## src/rtl/mips_pkg.sv

```systemverilog
// Shared datapath constants: selector modes and an elaboration-time clog2 helper.
package mips_pkg;

    localparam logic MODE_FIXED = 1'b0;
    localparam logic MODE_RR    = 1'b1;

    function automatic int unsigned clog2(input int unsigned n);
        int unsigned r;
        r = 0;
        for (int unsigned i = 0; i < 32; i++) begin
            if ((32'd1 << i) < n) begin
                r = i + 1;
            end
        end
        return r;
    endfunction

endpackage

```

## src/rtl/rr_arbiter.sv

```systemverilog
// Combinational round-robin arbiter: first asserted request at or above ptr, wrapping.
module rr_arbiter #(
    parameter int unsigned N_IN  = 4,
    parameter int unsigned SEL_W = 2
) (
    input  logic [N_IN-1:0]  req,
    input  logic [SEL_W-1:0] ptr,
    output logic [N_IN-1:0]  gnt,
    output logic [SEL_W-1:0] gnt_idx,
    output logic             gnt_valid
);

    // Constant-index compare keeps the search free of variable bit selects.
    always_comb begin
        int unsigned idx;
        gnt       = '0;
        gnt_idx   = '0;
        gnt_valid = 1'b0;
        idx       = 0;
        for (int unsigned k = 0; k < N_IN; k++) begin
            idx = 32'(ptr) + k;
            if (idx >= N_IN) begin
                idx = idx - N_IN;
            end
            for (int unsigned j = 0; j < N_IN; j++) begin
                if (!gnt_valid && (j == idx) && req[j]) begin
                    gnt_valid = 1'b1;
                    gnt[j]    = 1'b1;
                    gnt_idx   = SEL_W'(j);
                end
            end
        end
    end

endmodule

```

## src/rtl/mux_n_to_1_pipe.sv

```systemverilog
// N-input selector with valid/ready handshakes, fixed or round-robin source choice,
// and a 2-entry registered output skid buffer.
module mux_n_to_1_pipe
    import mips_pkg::*;
#(
    parameter int unsigned WIDTH = 32,
    parameter int unsigned N_IN  = 4,
    parameter int unsigned SEL_W = 2
) (
    input  logic                    clk,
    input  logic                    rst_n,
    input  logic [N_IN*WIDTH-1:0]   in_data,
    input  logic [N_IN-1:0]         in_valid,
    output logic [N_IN-1:0]         in_ready,
    input  logic [SEL_W-1:0]        sel,
    input  logic                    mode,
    output logic [WIDTH-1:0]        out_data,
    output logic [SEL_W-1:0]        out_src,
    output logic                    out_valid,
    input  logic                    out_ready
);

    if (SEL_W < clog2(N_IN)) begin : g_sel_w_check
        $error("mux_n_to_1_pipe: SEL_W too narrow for N_IN");
    end

    // Entry 0 is the head; entry 1 is only valid when entry 0 is.
    logic [WIDTH-1:0] data_q [2];
    logic [SEL_W-1:0] src_q  [2];
    logic [1:0]       vld_q;
    logic             space_q;
    logic [SEL_W-1:0] rr_ptr_q;

    logic [WIDTH-1:0] data_d [2];
    logic [SEL_W-1:0] src_d  [2];
    logic [1:0]       vld_d;

    logic [N_IN-1:0]  rr_gnt;
    logic [SEL_W-1:0] rr_idx;
    logic             rr_valid;

    logic [N_IN-1:0]  grant_c;
    logic [WIDTH-1:0] push_data;
    logic [SEL_W-1:0] push_src;
    logic             push;
    logic             pop;
    logic [SEL_W-1:0] rr_ptr_d;

    rr_arbiter #(
        .N_IN  (N_IN),
        .SEL_W (SEL_W)
    ) u_rr_arbiter (
        .req       (in_valid),
        .ptr       (rr_ptr_q),
        .gnt       (rr_gnt),
        .gnt_idx   (rr_idx),
        .gnt_valid (rr_valid)
    );

    // Grant vector and accepted payload; an out-of-range sel grants nothing.
    always_comb begin
        grant_c   = '0;
        push_data = '0;
        push_src  = '0;
        if (mode == MODE_RR) begin
            grant_c = rr_gnt;
        end else begin
            for (int unsigned j = 0; j < N_IN; j++) begin
                if (32'(sel) == j) begin
                    grant_c[j] = 1'b1;
                end
            end
        end
        for (int unsigned j = 0; j < N_IN; j++) begin
            if (grant_c[j]) begin
                push_data = in_data[j*WIDTH +: WIDTH];
                push_src  = SEL_W'(j);
            end
        end
    end

    assign in_ready  = grant_c & {N_IN{space_q}};
    assign push      = |(in_valid & in_ready);
    assign pop       = vld_q[0] & out_ready;
    assign out_data  = data_q[0];
    assign out_src   = src_q[0];
    assign out_valid = vld_q[0];

    // Buffer next state: pop shifts entry 1 forward, push fills the first free slot.
    always_comb begin
        data_d   = data_q;
        src_d    = src_q;
        vld_d    = vld_q;
        rr_ptr_d = rr_ptr_q;
        if (pop) begin
            data_d[0] = data_q[1];
            src_d[0]  = src_q[1];
            vld_d     = {1'b0, vld_q[1]};
        end
        if (push) begin
            if (!vld_d[0]) begin
                data_d[0] = push_data;
                src_d[0]  = push_src;
                vld_d[0]  = 1'b1;
            end else begin
                data_d[1] = push_data;
                src_d[1]  = push_src;
                vld_d[1]  = 1'b1;
            end
            if ((mode == MODE_RR) && rr_valid) begin
                rr_ptr_d = (32'(rr_idx) == N_IN - 1) ? '0 : SEL_W'(32'(rr_idx) + 1);
            end
        end
    end

    // space_q holds 0 through reset so nothing is accepted until the first clock after release.
    always_ff @(posedge clk or negedge rst_n) begin
        if (!rst_n) begin
            for (int i = 0; i < 2; i++) begin
                data_q[i] <= '0;
                src_q[i]  <= '0;
            end
            vld_q    <= '0;
            space_q  <= 1'b0;
            rr_ptr_q <= '0;
        end else begin
            data_q   <= data_d;
            src_q    <= src_d;
            vld_q    <= vld_d;
            space_q  <= ~(vld_d[0] & vld_d[1]);
            rr_ptr_q <= rr_ptr_d;
        end
    end

endmodule

```

## config.mk

```make
export PLATFORM = ihp-sg13g2
export DESIGN_NAME = mux_n_to_1_pipe
export DESIGN_NICKNAME = d
export VERILOG_FILES = /design/src/rtl/mips_pkg.sv /design/src/rtl/rr_arbiter.sv /design/src/rtl/mux_n_to_1_pipe.sv
export SDC_FILE = /design/constraint.sdc
export NUM_CORES = 1
export LEC_CHECK = 0
export BUFFER_PORTS_ARGS = -buffer_cell sg13g2_buf_2
export CORE_ASPECT_RATIO = 1.1
export CORE_MARGIN = 20
export CORE_UTILIZATION = 50
export DETAILED_ROUTE_END_ITERATION = 12
export PLACE_DENSITY = 0.87
export SYNTH_ARGS = -nofsm -noshare
export SYNTH_HDL_FRONTEND = slang
export SYNTH_HIERARCHICAL = 1
export SYNTH_SLANG_ARGS = --single-unit
```

## constraint.sdc

```tcl
create_clock -name clk -period 5.03 [get_ports clk]
set_clock_uncertainty 0.15 [all_clocks]
set_input_delay 0 -clock clk [delete_from_list [all_inputs] [get_ports clk]]
set_output_delay 0 -clock clk [all_outputs]
set_load 0.03 [all_outputs]
```

Word-level counts from Yosys, hierarchy flattened --
Cells that the tools add are included.
Word-level totals: register bits 73, input port bits 138, output and inout port bits 39, logic and storage cells 169
Cells by class: add/sub/neg operators 8, order comparisons 4, equal/unequal tests 16, multiplexer cells 74, bitwise gates (word level) 5, reduce and logical (&&, ||, !) cells 55
Operators with widths (number):
- $mux 32 | 11
- $eq 2x32->1 const A | 8
- $eq 1x32->1 const A | 4
- $logic_not 32->1 | 4
- $ge 32x3->1 const B | 3
- $sub 32x3->32 const B | 3
- $mux 64 | 1
- $mux 2 | 22
- $mux 1 | 38
- $logic_and 1x1->1 | 32
- $logic_not 1->1 | 15
- $and 4x4->4 | 2
- $mux 4 | 2
- $add 2x2->3 const B | 2
- $eq 2x2->1 const B | 3
- $reduce_and 2->1 | 2
- $reduce_or 4->1 | 1
- $sub 2x3->4 const B | 1
- $add 2x1->3 const B | 1
- $ge 2x3->1 const B | 1
- $add 2x1->2 const B | 1
- $and 1x1->1 | 2
- $eq 2x1->1 const B | 1
- $logic_not 2->1 | 1
- $not 1->1 | 1

Longest topological paths before layout --
depth after elaboration 72, gate-level depth with buffers 11, mapped depth without buffers 8

Hierarchy --
The synthesis kept the hierarchy.
Modules (own cells, without submodules):
- mux_n_to_1_pipe | times used 1, cells an instance 452, area each 7941.5 µm², seq. area each 3576.2 µm²
- rr_arbiter | times used 1, cells an instance 33, area each 330.2 µm², seq. area each 0.0 µm²

Worst setup path before layout --
Ideal clock, no wire load.
kind flip-flop to flip-flop, start register rr_ptr_q[1], end register data_q (netlist bit out_data[0]), setup time 0.122 ns, data arrival time 1.588 ns, required time 4.758 ns, path slack 3.170 ns, cell stages (with the launch flop) 11, buffers on the path 3, period minus slack after synthesis 1.860 ns, cells stage by stage dfrbpq_1 > buf_16 > a21o_1 > a221oi_1 > nand3_1 > o21ai_1 > a22oi_1 > a22oi_1 > buf_8 > buf_8 > mux2_1
Between the ends: elaborated cells on any way between the ends 117, those cells by class 7 x add/sub; 4 x order compare; 12 x eq/ne; 41 x mux; 2 x bitwise; 51 x reduce/logical
RTL lines:
- start, declared | RTL line mux_n_to_1_pipe.sv:32 | logic [SEL_W-1:0] rr_ptr_q;
- start signal, assigned | RTL line mux_n_to_1_pipe.sv:131 | rr_ptr_q <= rr_ptr_d;
- $sub 2x3->4 / $ge 2x3->1 (equally long branches) | RTL line rr_arbiter.sv:23, rr_arbiter.sv:22
- $mux 32 | RTL line rr_arbiter.sv:22 | if (idx >= N_IN) begin
- $logic_not 32->1 | RTL line rr_arbiter.sv:26 | if (!gnt_valid && (j == idx) && req[j]) begin
- $logic_and 1x1->1 | RTL line rr_arbiter.sv:26
- $mux 1 | RTL line rr_arbiter.sv:26
- $logic_not 1->1 | RTL line rr_arbiter.sv:26
- $logic_and 1x1->1 (2 in a row) | RTL line rr_arbiter.sv:26
- $mux 1 | RTL line rr_arbiter.sv:26
- [... 47 more ...]
- $mux 1 * | RTL line rr_arbiter.sv:26
- via rr_gnt[1] | RTL line mux_n_to_1_pipe.sv:38 | logic [N_IN-1:0] rr_gnt;
- $mux 4 * | RTL line mux_n_to_1_pipe.sv:65 | if (mode == MODE_RR) begin
- $and 4x4->4 * | RTL line mux_n_to_1_pipe.sv:82 | assign in_ready = grant_c & {N_IN{space_q}};
- via in_ready[1] | RTL line mux_n_to_1_pipe.sv:14 | output logic [N_IN-1:0] in_ready,
- $and 4x4->4 * | RTL line mux_n_to_1_pipe.sv:83 | assign push = |(in_valid & in_ready);
- $reduce_or 4->1 * | RTL line mux_n_to_1_pipe.sv:83
- $mux 64 * | RTL line mux_n_to_1_pipe.sv:100 | if (push) begin
- end signal, assigned | RTL line mux_n_to_1_pipe.sv:127 | data_q <= data_d;
- end, declared | RTL line mux_n_to_1_pipe.sv:28 | logic [WIDTH-1:0] data_q [2];
Mark *: on every way through the listed nets, which the timed path passes. The rest lies on a longest branch. A chain may end at the register's enable or synchronous reset.

Worst setup path in the final report --
start register rr_ptr_q[1], end register data_q (netlist bit out_data[30])
Between the ends: elaborated cells on any way between the ends 117, those cells by class 7 x add/sub; 4 x order compare; 12 x eq/ne; 41 x mux; 2 x bitwise; 51 x reduce/logical
RTL lines (RTL line):
- $sub 2x3->4 / $ge 2x3->1 (equally long branches) | rr_arbiter.sv:23, rr_arbiter.sv:22
- $mux 32 | rr_arbiter.sv:22
- $logic_not 32->1 | rr_arbiter.sv:26
- $logic_and 1x1->1 | rr_arbiter.sv:26
- $mux 1 | rr_arbiter.sv:26
- $logic_not 1->1 | rr_arbiter.sv:26
- $logic_and 1x1->1 (2 in a row) | rr_arbiter.sv:26
- $mux 1 | rr_arbiter.sv:26
- [... 49 more ...]
- $logic_and 1x1->1 (2 in a row) | rr_arbiter.sv:26
- $mux 1 * | rr_arbiter.sv:26
- via rr_gnt[2] | mux_n_to_1_pipe.sv:38
- $mux 4 * | mux_n_to_1_pipe.sv:65
- $and 4x4->4 / $mux 32 (equally long branches) | mux_n_to_1_pipe.sv:82, mux_n_to_1_pipe.sv:75
- $and 4x4->4 / $mux 32 (equally long branches) | mux_n_to_1_pipe.sv:83, mux_n_to_1_pipe.sv:75
- $reduce_or 4->1 / $mux 32 (equally long branches) | mux_n_to_1_pipe.sv:83, mux_n_to_1_pipe.sv:101
- $mux 64 * | mux_n_to_1_pipe.sv:100
Marks and branches as above.

==> summary.txt <==
Outcome
  • Status: finished with violations
  • Failing checks: fanout limit

Timing
  • Final max-slew violation count: 0
  • Worst-margin pin slew: 0.4552 ns
  • Final period util: 54.70%
  • RSZ-0062 raised after global routing: false
  • Fin crit period: 2.751 ns
  • Slew margin rel.: 81.84%
  • Max Freq: 363.5 MHz
  • Hold Vio Cnt, Final: 0
  • Setup slack after layout: 2.279 ns
  • Setup_tns: 0 ns
  • Max-fanout violation count: 1
  • Final setup vio count: 0

Yosys
  • Yosys top cell area share: 43.23%
  • Synth Cell Area: 0.008272 sq mm
  • Leading register cell type out of synthesis: dfrbpq_1
  • Syn Inst Count: 485
  • Total number of yosys warnings: 4
  • Yosys cell types: 26
  • Post-Syn Area per Cell: 17.06 sq um
  • Synth Register Bits: 73
  • Sequential fraction of the synthesis area: 43.23%
  • Yosys top cell by area: dfrbpq_1
  • Synthesized net count: 623
  • Ranking of synthesized cells by area: dfrbpq_1, mux2_1, nand2_1

Detailed routing
  • Total Wirelength: 22.32 mm
  • DRT iter0 DRCs: 324
  • First-pass DRT Iterations: 4
  • DR WL/cell: 30.24 microns
  • Routed via count: 4537
  • Top Layer Used: Metal4
  • Metal3 routed WL: 9.016 mm
  • DRT Metal2 WL: 11.99 mm
  • Residual DRC count: 0
  • Routed wl Metal4: 1.310 mm
  • Detail Route Antenna Nets: 0
  • Via density: 6.148

Power
  • VDD IR max: 0.003230 V
  • Tot Pwr: 0.002682 W
  • Cell Pwr Density: 240.5 mW/mm^2
  • Leakage: 392.8 nW

Global routing
  • Largest net degree at the start of global routing: 17
  • Vias in the first global route: 4730
  • GRT Residual Overflow: 0
  • Initial antenna violation count: 0
  • First-pass GRT wire length: 34.26 mm
  • GRT Total Usage: 10.67%

Place
  • GPL Wtd Cong: 0.6380
  • Dpl cells: 640
  • Port-buffer cells: 176
  • Pre-CTS setup slack: 2.488 ns
  • Post-DP HPWL: 16.34 mm

Critical path
  • RR Startpoint: rr_ptr_q[1]
  • Crit-path max FO: 8
  • Critical Path Source: rr_ptr_q[1]
  • Critical Path AT: 2.81 ns
  • CP startpoint kind: flip-flop
  • CP Class: flip-flop to flip-flop
  • Crit. End Element: flip-flop
  • WP data required: 5.09 ns

Clock tree
  • CTS resizes: 0
  • Clock Tree Root: buf_4
  • CTS tree: done
  • Setup Buffers After CTS: 0
  • Total CTS buffers: 17
  • Clk sinks: 73
  • CTS H-tree depth: 4
  • Hold buffers post-CTS: 74
  • Clock Latency Late Sink: 0.33 ns
  • Max Root-Sink Buffers: 2
  • Clock transition at path regs: 0.03 ns

Floorplanning
  • Tap Count: 0
  • IO Pins: 177
  • Die H: 174.9 microns
  • Initial core utilization: 52.58%
  • Core area: 0.01573 sq mm
  • Die area: 0.02844 sq mm
  • Row count: 34
  • Die X: 162.6 microns

Worst hold path
  • Hold Startpoint: in_valid[0]
  • Min-delay worst type: primary input to flip-flop

Layout
  • ANT cells: 0
  • Area added between synthesis and finish: 34.83%
  • Final core occ: 70.90%
  • Nets: 871
  • Non-filler instance count after layout: 738
  • Share of layout cells above drive strength 1: 26.29%

Run
  • Max cap viols: 0
[critical path: stages, from the launching register on]
cell and delay, ns:
dfrbpq_1 0.23, buf_1 0.17, nor2_1 0.07, a221oi_1 0.15
nor2_1 0.12, nand2b_1 0.11, o21ai_1 0.37, buf_1 0.29
buf_1 0.24, nand3_1 0.14, nand4_1 0.08, dlygate4sd3_1 0.40
mux2_1 0.11
[synthesized netlist by cell type (all sizes together), types with 3 or more instances]
master and number:
a21oi 9, a221oi 4, a22oi 4, and2 4
buf 68, dfrbpq 73, inv 8, mux2 104
nand2 73, nand2b 39, nand3 36, nand3b 3
nand4 32, nor2 9, nor2b 3, o21ai 9
or2 3
[flip-flops by register name, summed over array words and instances (netlist names)]
register	count
data_q	32
out_data	32
out_src	2
rr_ptr_q	2
space_q	1
src_q	2
vld_q	2
[power breakdown]
group	switching, W	internal, W	total (W)
clock network	0.000160	0.000244	0.000404
registers	0.0000965	0.00115	0.00125
logic	0.000464	0.000566	0.00103
total	0.000721	0.00196	0.00268
[kinds of logic (layout without fill, tap and decap cells)]
| logic type | Yosys count | count (layout) | share of synthesized area [%] |
|---|---|---|---|
| muxes | 104 | 104 | 22.81 |
| and+or+nand+nor | 204 | 204 | 21.50 |
| AOI/OAI and AO/OA | 27 | 27 | 3.354 |
| DFF | 73 | 73 | 43.23 |
| xor gates and xnor gates | 1 | 1 | 0.1755 |
| buffers and inverters | 76 | 329 | 8.928 |
[worst paths after layout]
path | slack, ns | endpoint | cells past startpoint
worst max-delay path | 2.28 | out_data[30] | 12
worst min-delay path | 0.05 | rr_ptr_q[0] | 6
worst max register to register | 2.28 | out_data[30] | 12
worst min register to register | 0.17 | data_q[19] | 1
max in group asynchronous | 3.96 | out_data[11] | 5
min in group asynchronous | 0.14 | data_q[20] | 2
[routing by layer]
metal | global-route usage [%] | vias to the layer above
Metal5 | 0 | -
Metal4 | 1.346 | 0
Metal3 | 14.78 | 195
Metal2 | 28.25 | 2131
Metal1 | - | 2211
[stage by stage]
stage	hold slack (ns)	cell area, sq um
2_1_floorplan	-0.05299	8272
3_3_place_gp	0.09422	9515
3_5_place_dp	0.1017	9515
4_1_cts	0.02560	11150
5_1_grt	0.08600	11150
6_report	0.05102	11150
[final cells by class]
cell class	instances	area [sq um]
fill	654	4578
multi-input combinational	336	3957
sequential	73	3576
timing repair buffer	297	3146
clock buffer	17	391.9
inverter	8	43.55
clock inverter	7	38.10
[cells in the final DEF (no fill, tap or decap), drive strengths merged, types with 3 or more instances in the layout]
| cell | n |
|---|---|
| nor2 | 9 |
| buf | 240 |
| nor2b | 3 |
| o21ai | 9 |
| nand2b | 39 |
| nand2 | 73 |
| nand4 | 32 |
| a22oi | 4 |
| dfrbpq | 73 |
| nand3b | 3 |
| a221oi | 4 |
| a21oi | 9 |
| inv | 15 |
| mux2 | 104 |
| or2 | 3 |
| and2 | 4 |
| dlygate4sd3 | 74 |
| nand3 | 36 |
Note: power is estimated with default switching activity, not from simulation.
